**config.mk**
```make
export PLATFORM = asap7
export DESIGN_NAME = truth_table_sweeper_flat
export DESIGN_NICKNAME = d
export VERILOG_FILES = /design/src/rtl/truth_table_sweeper_pkg.sv /design/src/rtl/truth_table_sweeper_if.sv /design/src/rtl/truth_table_sweeper_row_counter.sv /design/src/rtl/truth_table_sweeper.sv /design/src/flat_wrapper.sv
export SDC_FILE = /design/constraint.sdc
export NUM_CORES = 1
export LEC_CHECK = 0
export ABC_AREA = 1
export BUFFER_PORTS_ARGS = -buffer_cell BUFx3_ASAP7_75t_R
export CAP_MARGIN = 20
export CORE_ASPECT_RATIO = 0.9
export CORE_MARGIN = 1.5
export CORE_UTILIZATION = 61
export CORNER = TC
export DETAILED_ROUTE_END_ITERATION = 10
export HOLD_SLACK_MARGIN = 2.0
export PLACE_DENSITY = 0.95
export SYNTH_ARGS = -nofsm -noshare
export SYNTH_HDL_FRONTEND = slang
export SYNTH_HIERARCHICAL = 1
export SYNTH_MINIMUM_KEEP_SIZE = 0
export SYNTH_SLANG_ARGS = --single-unit
```
**constraint.sdc**
```tcl
# times in ps, capacitances in fF
create_clock -name clk -period 556 [get_ports clk]
set_clock_uncertainty 5 [all_clocks]
set_input_delay 55.6 -clock clk [delete_from_list [all_inputs] [get_ports clk]]
set_output_delay 55.6 -clock clk [all_outputs]
set_load 2 [all_outputs]
```
**src/rtl/truth_table_sweeper_pkg.sv**
```systemverilog
// Shared types and constants for the truth-table sweeper.
package truth_pkg;

  localparam int N_IN   = 3;
  localparam int ROWS   = 2 ** N_IN;
  localparam int N_FUNC = 4;

  // Bit positions of the four sampled functions within f_in.
  localparam int F_SOPC = 0;
  localparam int F_POSC = 1;
  localparam int F_SOPD = 2;
  localparam int F_POSD = 3;

  typedef enum logic [1:0] {
    IDLE  = 2'd0,
    SWEEP = 2'd1,
    DONE  = 2'd2
  } state_e;

endpackage

```
**src/rtl/truth_table_sweeper_if.sv**
```systemverilog
// Bundle of stimulus/capture signals between the sweeper and its user.
interface truth_table_sweeper_if;
  import truth_pkg::*;

  logic                  start;
  logic [N_IN-1:0]       xyz;
  logic [N_FUNC-1:0]     f_in;
  logic                  busy;
  logic                  done;
  logic [ROWS-1:0]       tt_sopc;
  logic [ROWS-1:0]       tt_posc;
  logic [ROWS-1:0]       tt_sopd;
  logic [ROWS-1:0]       tt_posd;
  logic                  match_c;
  logic                  match_d;
  logic [ROWS-1:0]       diff_c;
  logic [ROWS-1:0]       diff_d;
  logic [7:0]            pass_count;

  // Side that requests sweeps and evaluates the function block.
  modport master (
    output start, f_in,
    input  xyz, busy, done, tt_sopc, tt_posc, tt_sopd, tt_posd,
           match_c, match_d, diff_c, diff_d, pass_count
  );

  // The sweeper itself.
  modport slave (
    input  start, f_in,
    output xyz, busy, done, tt_sopc, tt_posc, tt_sopd, tt_posd,
           match_c, match_d, diff_c, diff_d, pass_count
  );
endinterface

```
**src/rtl/truth_table_sweeper_row_counter.sv**
```systemverilog
// Row index register: clear, count enable, and a flag on the last row.
module row_counter
  import truth_pkg::*;
(
  input  logic            clk,
  input  logic            rst_n,
  input  logic            clr_i,
  input  logic            en_i,
  output logic [N_IN-1:0] idx_o,
  output logic            last_o
);

  logic [N_IN-1:0] idx_q;

  // Index register; counting past the last row wraps naturally to 0.
  // NOTE: sequential state uses <= so every flop samples pre-edge values.
  always_ff @(posedge clk or negedge rst_n) begin
    if (!rst_n)     idx_q <= '0;
    else if (clr_i) idx_q <= '0;
    else if (en_i)  idx_q <= idx_q + 1'b1;
  end

  assign idx_o  = idx_q;
  assign last_o = (idx_q == N_IN'(ROWS - 1));

endmodule

```
**src/rtl/truth_table_sweeper.sv**
```systemverilog
// Steps the 3-bit row index through all rows, captures four function
// outputs into truth tables and compares the SoP/PoS pairs.
module truth_table_sweeper
  import truth_pkg::*;
(
  input  logic                 clk,
  input  logic                 rst_n,
  truth_table_sweeper_if.slave bus
);

  state_e                      state_q, state_d;
  logic [N_FUNC-1:0][ROWS-1:0] tt_q, tt_d;
  logic                        match_c_q, match_c_d;
  logic                        match_d_q, match_d_d;
  logic [7:0]                  pass_q, pass_d;
  logic                        cnt_clr, cnt_en;
  logic [N_IN-1:0]             idx;
  logic                        last;

  row_counter u_row_counter (
    .clk    (clk),
    .rst_n  (rst_n),
    .clr_i  (cnt_clr),
    .en_i   (cnt_en),
    .idx_o  (idx),
    .last_o (last)
  );

  // Next state, table capture, match evaluation and pass counting.
  // NOTE: every signal gets a default first so no path can infer a latch.
  always_comb begin
    state_d   = state_q;
    tt_d      = tt_q;
    match_c_d = match_c_q;
    match_d_d = match_d_q;
    pass_d    = pass_q;
    cnt_clr   = 1'b0;
    cnt_en    = 1'b0;
    unique case (state_q)
      IDLE: begin
        if (bus.start) begin
          state_d   = SWEEP;
          cnt_clr   = 1'b1;
          tt_d      = '0;
          match_c_d = 1'b0;
          match_d_d = 1'b0;
        end
      end
      SWEEP: begin
        cnt_en = 1'b1;
        for (int f = 0; f < N_FUNC; f++) tt_d[f][idx] = bus.f_in[f];
        if (last) begin
          // Compare using the tables that include the row being captured now.
          state_d   = DONE;
          match_c_d = (tt_d[F_SOPC] == tt_d[F_POSC]);
          match_d_d = (tt_d[F_SOPD] == tt_d[F_POSD]);
        end
      end
      DONE: begin
        state_d = IDLE;
        if (match_c_q && match_d_q) pass_d = pass_q + 8'd1;
      end
      default: state_d = IDLE;
    endcase
  end

  // State, tables, flags and pass counter registers.
  always_ff @(posedge clk or negedge rst_n) begin
    if (!rst_n) begin
      state_q   <= IDLE;
      tt_q      <= '0;
      match_c_q <= 1'b0;
      match_d_q <= 1'b0;
      pass_q    <= '0;
    end else begin
      state_q   <= state_d;
      tt_q      <= tt_d;
      match_c_q <= match_c_d;
      match_d_q <= match_d_d;
      pass_q    <= pass_d;
    end
  end

  assign bus.xyz        = (state_q == SWEEP) ? idx : '0;
  assign bus.busy       = (state_q != IDLE);
  assign bus.done       = (state_q == DONE);
  assign bus.tt_sopc    = tt_q[F_SOPC];
  assign bus.tt_posc    = tt_q[F_POSC];
  assign bus.tt_sopd    = tt_q[F_SOPD];
  assign bus.tt_posd    = tt_q[F_POSD];
  assign bus.match_c    = match_c_q;
  assign bus.match_d    = match_d_q;
  assign bus.diff_c     = tt_q[F_SOPC] ^ tt_q[F_POSC];
  assign bus.diff_d     = tt_q[F_SOPD] ^ tt_q[F_POSD];
  assign bus.pass_count = pass_q;

endmodule

```
**src/flat_wrapper.sv**
```systemverilog
// flat-port wrapper written by rule: the top's interface ports become plain ports
module truth_table_sweeper_flat import truth_pkg::*;
  (clk, rst_n, bus_start, bus_f_in, bus_xyz, bus_busy, bus_done, bus_tt_sopc, bus_tt_posc, bus_tt_sopd, bus_tt_posd, bus_match_c, bus_match_d, bus_diff_c, bus_diff_d, bus_pass_count);
  truth_table_sweeper_if bus_i ();
  input  logic clk;
  input  logic rst_n;
  input wire logic [$bits(bus_i.start)-1:0] bus_start;
  input wire logic [$bits(bus_i.f_in)-1:0] bus_f_in;
  output wire logic [$bits(bus_i.xyz)-1:0] bus_xyz;
  output wire logic [$bits(bus_i.busy)-1:0] bus_busy;
  output wire logic [$bits(bus_i.done)-1:0] bus_done;
  output wire logic [$bits(bus_i.tt_sopc)-1:0] bus_tt_sopc;
  output wire logic [$bits(bus_i.tt_posc)-1:0] bus_tt_posc;
  output wire logic [$bits(bus_i.tt_sopd)-1:0] bus_tt_sopd;
  output wire logic [$bits(bus_i.tt_posd)-1:0] bus_tt_posd;
  output wire logic [$bits(bus_i.match_c)-1:0] bus_match_c;
  output wire logic [$bits(bus_i.match_d)-1:0] bus_match_d;
  output wire logic [$bits(bus_i.diff_c)-1:0] bus_diff_c;
  output wire logic [$bits(bus_i.diff_d)-1:0] bus_diff_d;
  output wire logic [$bits(bus_i.pass_count)-1:0] bus_pass_count;
  assign bus_i.start = bus_start;
  assign bus_i.f_in = bus_f_in;
  assign bus_xyz = bus_i.xyz;
  assign bus_busy = bus_i.busy;
  assign bus_done = bus_i.done;
  assign bus_tt_sopc = bus_i.tt_sopc;
  assign bus_tt_posc = bus_i.tt_posc;
  assign bus_tt_sopd = bus_i.tt_sopd;
  assign bus_tt_posd = bus_i.tt_posd;
  assign bus_match_c = bus_i.match_c;
  assign bus_match_d = bus_i.match_d;
  assign bus_diff_c = bus_i.diff_c;
  assign bus_diff_d = bus_i.diff_d;
  assign bus_pass_count = bus_i.pass_count;
  truth_table_sweeper u_core (.clk(clk), .rst_n(rst_n), .bus(bus_i));
endmodule
```
==> metrics, run 1 <==
Fillers=339; slowest stage delay, CP=88 ps; setup TNS=0 ps; # Max-Cap Violations=0; Sink Count=47; final wirelength=1010 um; Area Growth Syn to Fin=18.7%; Worst Path Required=592 ps; die width=12.5 um; CP max FO=7; Rows=31; max_slew headroom=0.494; initial drt markers=87; I/O Buffers=69; PwrDens=13,400 nW/um2; Post-DRT Antenna Nets=0; Setup Buffers After CTS=0; Cell Chain, Critical Path=INVx1 > INVx2 > NAND2x2 > NOR2x2 > NAND2x1 > OAI21x1 > XOR2x2 > NOR2x1 > NAND2x1 > OAI21x1; Max clock buf depth=2; Post-DP HPWL=797 um; Synth async-reset ratio=1.00; final setup violating endpoints=0; # H-tree levels=2; wire length per cell=1.95 um; Mapped Area=49.1 um2; Crit. End Element=flop; wire length of the first global-routing pass=1670 um; delay-heaviest family, CP=simple AND/OR/NAND/NOR gates; dpl cells=513; dominant synthesized flop cell=DFFASRHQNx1; Fmax=2760 MHz; synth unique cells=28; Antenna Diode Count=0; Worst Hold Class=in -> async; worst slew pin tran=162 ps; grt total ovfl=0; RSZ-0062 raised after global routing=false; slack of the critical path=193 ps; die height=11.5 um; Multi-input gate area=26.8 um2; global placer's final weighted congestion=0.549; pre-CTS setup slack=207 ps; largest net degree at the start of global routing=48; Fin. Hold Viols=0; Pins Over Slew Limit=0; CTS-repair resized insts=0; CP max-delay cell=DFFASRHQNx1; Syn Area/Cell=0.141 um2; buffer and inverter count on the worst path=2; fin crit period=363 ps; core area=78.6 um2; Worst VDD drop=5.73 mV; total die area=143 um2; synth cell count leaders=INVx1, DFFASRHQNx1, OAI21x1; nets=465; final period utilization=0.652; CP arrival=398 ps; Starting Density=0.624; clock root buffer=BUFx2; CP Launch Type=flop; register bit total from synthesis=47; Fin Hold WS=1.04 ps; sequential fraction of the synthesis area=0.363; Non-Filler Instances=521; outcome=complete, no violations; Util after Layout=0.741; synth top area cells=DFFASRHQNx1, OAI21x1, XOR2x2; Via density=6.78; Residual DRC=0; M4 routed WL=108 um; share of layout cells above drive strength 1=0.316; most common cell in the synthesized netlist=INVx1; Cells after Synth=349; Seq. cell area=17.8 um2; WS Path Type=reg -> reg; routed via count=3,534; Hold-fix buffers, CTS=0; Clock transition at path regs=47 ps; Synth Warn #=34; CTS tree=done; Top Ports=70; GRT Overall Usage=0.0893; router iterations before antenna repair=3; vias in the first global route=3,342; leading area contributor after synthesis=DFFASRHQNx1; Num CTS Buffers=5; LEAKAGE=0.0407 uW; DR WL M3=519 um; clock latency on the worst-skew pair=59 ps; M2 wire length=351 um; top cell type's share of synthesized area=0.363
[layout by cell type, fill, tap and decap left out, drive strengths merged, types with 6 or more instances in the layout]
| cell type | instances |
|---|---|
| NAND3 | 8 |
| DFFASRHQN | 47 |
| AO21 | 6 |
| XOR2 | 34 |
| TIEHI | 47 |
| OAI21 | 46 |
| BUF | 75 |
| OAI22 | 17 |
| NOR2 | 29 |
| INV | 67 |
| NAND2 | 52 |
| AO32 | 15 |
| AND3 | 6 |
[per-stage QoR]
step	power (uW)	instance area (um2)
floorplan	620	51.0
global placement	730	57.7
detailed placement	739	57.7
CTS	784	58.3
global route	812	58.3
finish	782	58.3
[path summary, 6_finish.rpt]
kind / cells past startpoint / end / from / slack (ps)
setup / recovery: 10 / u_core/bus.match_d / u_core/u_row_counter/idx_o[1] / 193
hold / removal: 1 / u_core/bus.tt_sopc[2] / rst_n / 1
setup reg to reg: 10 / u_core/bus.match_d / u_core/u_row_counter/idx_o[1] / 193
hold reg to reg: 1 / u_core/bus.tt_posd[5] / u_core/bus.tt_posd[5] / 57
max in group asynchronous: 1 / u_core/bus.pass_count[6] / rst_n / 498
min in group clk: 3 / u_core/bus.tt_posc[6] / bus_f_in[1] / 15
[cell type report]
type                    count  share of cell area
multi-input cells         223               0.459
flip-flops and latches     47               0.306
repair buffers             70               0.105
inverters                  64              0.0533
tie cells                  47              0.0353
well taps                  62              0.0310
clock buffers               5             0.00626
clock inverters             3             0.00400
[where the power goes]
part           leakage, uW  internal (uW)  switching (uW)
clock             0.000597           11.7            34.6
sequential         0.00743            131            40.0
combinational       0.0327            243             322
total               0.0407            385             396
[routing by layer]
metal | GRT usage | vias up | share of wire
M1 | - | 1292 | -
M2 | 0.200 | 1945 | 0.35
M3 | 0.187 | 251 | 0.51
M4 | 0.0257 | 46 | 0.11
M5 | 0.0213 | 0 | 0.034
M6 | 0 | 0 | 0
M7 | 0 | - | 0
[worst reg2reg max path, stage delays in order (launching register included)]
cell and delay (ps):
DFFASRHQNx1 88, INVx1 57, INVx2 26, NAND2x2 33, NOR2x2 30, NAND2x1 22
OAI21x1 18, XOR2x2 30, NOR2x1 12, NAND2x1 12, OAI21x1 12
[kinds of logic after synthesis]
| family | Yosys count | synth area share |
|---|---|---|
| AND/OR/NAND/NOR | 98 | 0.212 |
| AO/OA/AOI/OAI | 91 | 0.221 |
| buffers and inverters | 77 | 0.0900 |
| flip-flops | 47 | 0.363 |
| XOR/XNOR | 34 | 0.111 |
| other | 2 | 0.00178 |
[sequential cells by signal (all words and copies together), names as in the netlist]
signal,count
u_core/bus.tt_posd,8
u_core/bus.pass_count,8
u_core/bus.match_d,1
u_core/bus.tt_posc,8
u_core/bus.tt_sopd,8
u_core/bus.tt_sopc,8
u_core/bus.match_c,1
u_core/state_q,2
u_core/u_row_counter/idx_o,3
(Power assumes the default switching activity.)
==> inputs of run 2 (changes only) <==
--- a/config.mk
+++ b/config.mk
@@ -10,11 +10,11 @@
 export CAP_MARGIN = 20
 export CORE_ASPECT_RATIO = 0.9
 export CORE_MARGIN = 1.5
-export CORE_UTILIZATION = 61
+export CORE_UTILIZATION = 57
 export CORNER = TC
 export DETAILED_ROUTE_END_ITERATION = 10
 export HOLD_SLACK_MARGIN = 2.0
-export PLACE_DENSITY = 0.95
+export PLACE_DENSITY = 0.92
 export SYNTH_ARGS = -nofsm -noshare
 export SYNTH_HDL_FRONTEND = slang
 export SYNTH_HIERARCHICAL = 1
==> constraint.sdc (replaced) <==
# times in ps, capacitances in fF
create_clock -name clk -period 350 [get_ports clk]
set_clock_uncertainty 5 [all_clocks]
set_input_delay 35 -clock clk [delete_from_list [all_inputs] [get_ports clk]]
set_output_delay 35 -clock clk [all_outputs]
set_load 2 [all_outputs]
==> run 2 against run 1 <==
Fmax up 9.9%. Utilization down 3.4 points. Non-clock buffer count up 12. First-iteration DRC count up 5.7%. Routed wire length down 0.69%. Cell count up 2.7%. Cell area up 1.9%. Via count up 0.85%. Sequential share of layout area down 0.56 points. Highest routed layer unchanged.
==> metrics, run 2 (synthesis results as in run 1) <==
worst slew pin tran=144 ps (-17.8 ps); outcome=complete, no violations; RSZ-0062 raised after global routing=false; Worst VDD drop=9.52 mV (+66%); global placer's final weighted congestion=0.582 (+6.0%); nets=477 (+2.6%); die height=11.8 um (+2.5%); router iterations before antenna repair=3 (unchanged); Worst Path Required=387 ps (-205 ps); wire length per cell=1.88 um (-3.3%); clock latency on the worst-skew pair=59 ps (about the same); I/O Buffers=69 (unchanged); final setup violating endpoints=0 (unchanged); WS Path Type=reg -> reg; most common cell after layout, fill and taps aside=BUFx3; clock root buffer=BUFx2; CP arrival=366 ps (-32 ps); Fin. Hold Viols=0 (unchanged); Pins Over Slew Limit=0 (unchanged); vias in the first global route=3,286 (-1.7%); Post-DP HPWL=797 um (about the same); Post-DRT Antenna Nets=0 (unchanged); total die area=151 um2 (+5.2%); CTS tree=done; LEAKAGE=0.0420 uW (+3.1%); wire length of the first global-routing pass=1630 um (-2.3%); Fillers=440 (+30%); R2R depth=10 (unchanged); routed via count=3,564 (+0.85%); grt total ovfl=0 (unchanged); Worst Hold Class=in -> reg; setup TNS=0 ps (unchanged); Area after DPL=58.3 um2 (+1.2%); Setup Buffers After CTS=0 (unchanged); fin crit period=330 ps (-32.7 ps); largest net degree at the start of global routing=48 (unchanged); Rows=32 (+3.2%); CTS-repair resized insts=0 (unchanged); Fmax=3030 MHz (+9.9%); initial drt markers=92 (+5.7%); Clock transition at path regs=49 ps (about the same); # H-tree levels=2 (unchanged); CP Launch Type=flop; hold depth=4; die width=12.8 um (+2.6%); GRT Overall Usage=0.0830 (-0.00622); slack of the critical path=20.1 ps (-173 ps); Top Ports=70 (unchanged); Residual DRC=0 (unchanged); Starting Density=0.584 (-0.0396); overall power=1260 uW (+62%); pre-CTS setup slack=28.1 ps (-178 ps); PwrDens=21,300 nW/um2 (+59%); final period utilization=0.943 (+0.290); Max clock buf depth=2 (unchanged); Area Growth Syn to Fin=20.9%; final wirelength=1010 um (-0.69%); core area=84.0 um2 (+6.8%); share of layout cells above drive strength 1=0.333 (+0.0174); commonest non-fill, non-tap cells in the layout=BUFx3, INVx1, DFFASRHQNx1, TIEHIx1, OAI21x1; Num CTS Buffers=5 (unchanged); Hold-fix buffers, CTS=4 (+4); Crit. End Element=flop; CP max FO=7 (unchanged); Antenna Diode Count=0 (unchanged); Via density=6.66 (-1.8%); design area=59.4 um2 (+1.9%); max_slew headroom=0.549 (+0.0556); Sink Count=47 (unchanged); # Max-Cap Violations=0 (unchanged)
## run 2: cell types whose count changed in the layout (fill, tap and decap cells not counted)
| cell | previous run | this run |
|---|---|---|
| INVx3 | 4 | 2 |
| BUFx2 | 5 | 10 |
| INVx6 | 0 | 1 |
| INVx4 | 2 | 3 |
| BUFx3 | 70 | 77 |
## run 2: final timing paths
| check | from | to | slack [ps] |
|---|---|---|---|
| worst max register to register | u_core/u_row_counter/idx_o[1] | u_core/bus.match_d | 20 |
| max in group asynchronous | rst_n | u_core/bus.tt_posd[0] | 286 |
| worst max-delay path | u_core/u_row_counter/idx_o[1] | u_core/bus.match_d | 20 |
| worst min register to register | u_core/bus.tt_posd[0] | u_core/bus.tt_posd[0] | 57 |
| worst min-delay path | bus_f_in[1] | u_core/bus.tt_posc[6] | 7 |
| min in group asynchronous | rst_n | u_core/state_q[0] | 16 |
## run 2: metal layers
layer | track usage | wire, um | vias up
M2 | 0.186 | 358 | 1962
M3 | 0.170 | 497 | 244
M4 | 0.0306 | 118 | 41
M5 | 0.0173 | 32 | 0
M7 | 0 | 0 | -
M6 | 0 | 0 | 0
M1 | - | - | 1317
## run 2: through the flow
step                      std cells  hold WS (ps)   util
final                           535          6.55  0.707
after global routing            535          4.74  0.707
after CTS                       534          2.33  0.706
after detailed placement        522          56.9  0.695
after global placement          522          56.5  0.695
after floorplan                 394          8.84      -
## run 2: layout make-up
class	count	area (um2)	area share
tie	47	2.06	0.0346
clock buffer	5	0.365	0.00614
clock inverter	3	0.292	0.00491
inverter	64	3.11	0.0523
multi-input combinational	223	26.8	0.451
tap	64	1.87	0.0314
sequential	47	17.8	0.300
timing repair buffer	82	7.10	0.120
## run 2: report_power, final
group / switching, uW / internal, uW
registers: 61.0 / 207
logic: 517 / 400
clock network: 57.4 / 19.7
## run 2: critical path, stage by stage (launching register included)
cell and delay (ps):
DFFASRHQNx1 70, INVx1 48, INVx2 25, NAND2x2 32, NOR2x2 27, NAND2x1 20, OAI21x1 18, XOR2x2 31
NOR2x1 11, NAND2x1 11, OAI21x1 13
==> inputs of run 3 (changes only) <==
--- a/config.mk
+++ b/config.mk
@@ -8,10 +8,10 @@
 export ABC_AREA = 1
 export BUFFER_PORTS_ARGS = -buffer_cell BUFx3_ASAP7_75t_R
 export CAP_MARGIN = 20
-export CORE_ASPECT_RATIO = 0.9
 export CORE_MARGIN = 1.5
 export CORE_UTILIZATION = 57
 export CORNER = TC
+export CTS_CLUSTER_SIZE = 12
 export DETAILED_ROUTE_END_ITERATION = 10
 export HOLD_SLACK_MARGIN = 2.0
 export PLACE_DENSITY = 0.92
==> run 3 against run 2 <==
The run now ends with hold timing unresolved. Combinational power is essentially flat. Clock power grew 8.7%. Clock-buffer cell count grew 1. Hold slack lost 6.9 ps. Total power grew 0.67%. Utilization grew 1.6 points. Sequential share of layout area is essentially flat. Critical path depth is the same. Setup slack lost 0.31 ps. Critical path type unchanged. Largest cell class unchanged. Highest routed layer unchanged.
==> metrics, run 3 (synthesis results as in run 1) <==
Util after Layout=0.722 (+0.0155); Fin. Hold Viols=2 (+2); Residual DRC=0 (unchanged); Crit. End Element=flop; core area=82.3 um2 (-2.0%); RSZ-0062 raised after global routing=false; nets=476 (-0.21%); PwrDens=21,400 nW/um2 (+0.55%); Num CTS Buffers=5 (unchanged); router iterations before antenna repair=3 (unchanged); CTS tree=done; Fmax=3030 MHz (about the same); global placer's final weighted congestion=0.582 (about the same); LEAKAGE=0.0421 uW (+0.20%); M2 wire length=362 um (+1.1%); CTS-repair resized insts=0 (unchanged); pre-CTS setup slack=30.2 ps (+2.08 ps); Max clock buf depth=2 (unchanged); DR WL M3=516 um (+3.8%); grt total ovfl=0 (unchanged); R2R depth=10 (unchanged); total die area=151 um2 (about the same); flop-to-flop setup slack=20 ps (about the same); buffer and inverter count on the worst path=2 (unchanged); die width=12.3 um (-3.9%); final wirelength=1030 um (+1.9%); final period utilization=0.944 (about the same); Post-DP HPWL=818 um (+2.7%); Worst Path Required=385 ps (-2 ps); Worst VDD drop=8.02 mV (-16%); vias in the first global route=3,351 (+2.0%); CP Launch Type=flop; CP max FO=7 (unchanged); delay-heaviest family, CP=simple AND/OR/NAND/NOR gates; WS Path Type=reg -> reg; CP arrival=365 ps (about the same); worst slew pin tran=150 ps (+6.26 ps); Top Ports=70 (unchanged); routed via count=3,513 (-1.4%); Rows=33 (+3.1%); commonest non-fill, non-tap cells in the layout=BUFx3, INVx1, DFFASRHQNx1, TIEHIx1, OAI21x1; wire length of the first global-routing pass=1660 um (+1.5%); # H-tree levels=2 (unchanged); Hold-fix buffers, CTS=4 (unchanged); reg-to-reg critical path startpoint=u_core/u_row_counter/idx_o[1]; CP max-delay cell=DFFASRHQNx1; reg2reg end=u_core/bus.match_d; Antenna Diode Count=0 (unchanged); Pins Over Slew Limit=0 (unchanged); clock latency on the worst-skew pair=57 ps (-2 ps); Area Growth Syn to Fin=21.1%; M4 routed WL=116 um (-1.7%); outcome=complete, but fails checks; most common cell after layout, fill and taps aside=BUFx3; Cell Chain, Critical Path=INVx1 > INVx2 > NAND2x2 > NOR2x2 > NAND2x1 > OAI21x1 > XOR2x2 > NOR2x1 > NAND2x1 > OAI21x1; Sink Count=47 (unchanged); GRT Overall Usage=0.0839 (+0.000875); final setup violating endpoints=0 (unchanged); die height=12.3 um (+4.0%); Setup Buffers After CTS=0 (unchanged); wire length per cell=1.91 um (+1.7%); slack of the critical path=19.8 ps (-0.305 ps); I/O Buffers=69 (unchanged); setup TNS=0 ps (unchanged); max_slew headroom=0.530 (-0.0196); share of layout cells above drive strength 1=0.332 (-0.00142); # Max-Cap Violations=0 (unchanged); initial drt markers=87 (-5.4%); fin crit period=330 ps (+0.305 ps); overall power=1270 uW (+0.67%); failing checks=hold timing; Clock transition at path regs=45 ps (-3 ps); Worst Hold Class=in -> async; Post-DRT Antenna Nets=0 (unchanged); Via density=6.55 (-1.6%); largest net degree at the start of global routing=48 (unchanged); Fin Hold WS=-0.380 ps (-6.93 ps); clock root buffer=BUFx2; Starting Density=0.596 (+0.0121); slowest stage delay, CP=70 ps (about the same)
## run 3: cell types whose count changed in the layout (fill, tap and decap cells not counted)
cell	previous run	this run
INVx6	1	0
BUFx2	10	9
BUFx10	0	1
## run 3: worst reg2reg max path: cells and delay by family, from the launching register on
family / cells / stage delay [ps]
xor+xnor: 1 / 30
buf+inv: 2 / 73
compound gates: 2 / 32
simple gates: 5 / 104
flops: 1 / 70
## run 3: layer usage
metal | share of wire | up-vias | GRT usage
M7 | 0 | - | 0
M6 | 0 | 0 | 0
M5 | 0.030 | 0 | 0.0166
M4 | 0.11 | 41 | 0.0243
M3 | 0.50 | 253 | 0.175
M2 | 0.35 | 1905 | 0.191
M1 | - | 1314 | -
## run 3: power by group
part	switching, uW	internal (uW)	total [uW]
clock	54.3	29.5	83.8
sequential	61.2	208	269
combinational	518	400	919
total	634	637	1270
## run 3: per-stage QoR
stage / area, um2 / instances
after floorplan: 51.0 / 394
after global placement: 58.4 / 524
after detailed placement: 58.4 / 524
after CTS: 59.4 / 536
after global routing: 59.4 / 536
final: 59.4 / 536
## run 3: worst max path at each step
stage	slack, ps	cells past startpoint	end	from
final	20	10	u_core/bus.match_d	u_core/u_row_counter/idx_o[1]
after floorplan	48	11	u_core/bus.match_d	u_core/u_row_counter/idx_o[1]
after global placement	36	10	u_core/bus.match_d	u_core/u_row_counter/idx_o[1]
after global routing	10	9	u_core/bus.match_c	u_core/u_row_counter/idx_o[1]
after detailed placement	30	10	u_core/bus.match_d	u_core/u_row_counter/idx_o[1]
after CTS	25	10	u_core/bus.match_d	u_core/u_row_counter/idx_o[1]
## run 3: cell type report
| type | count | area (um2) |
|---|---|---|
| clock buffer | 6 | 0.569 |
| clock inverter | 2 | 0.175 |
| fill | 398 | 22.8 |
| inverter | 64 | 3.11 |
| multi-input combinational | 223 | 26.8 |
| sequential | 47 | 17.8 |
| tap | 66 | 1.92 |
| tie | 47 | 2.06 |
| timing repair buffer | 81 | 7.03 |
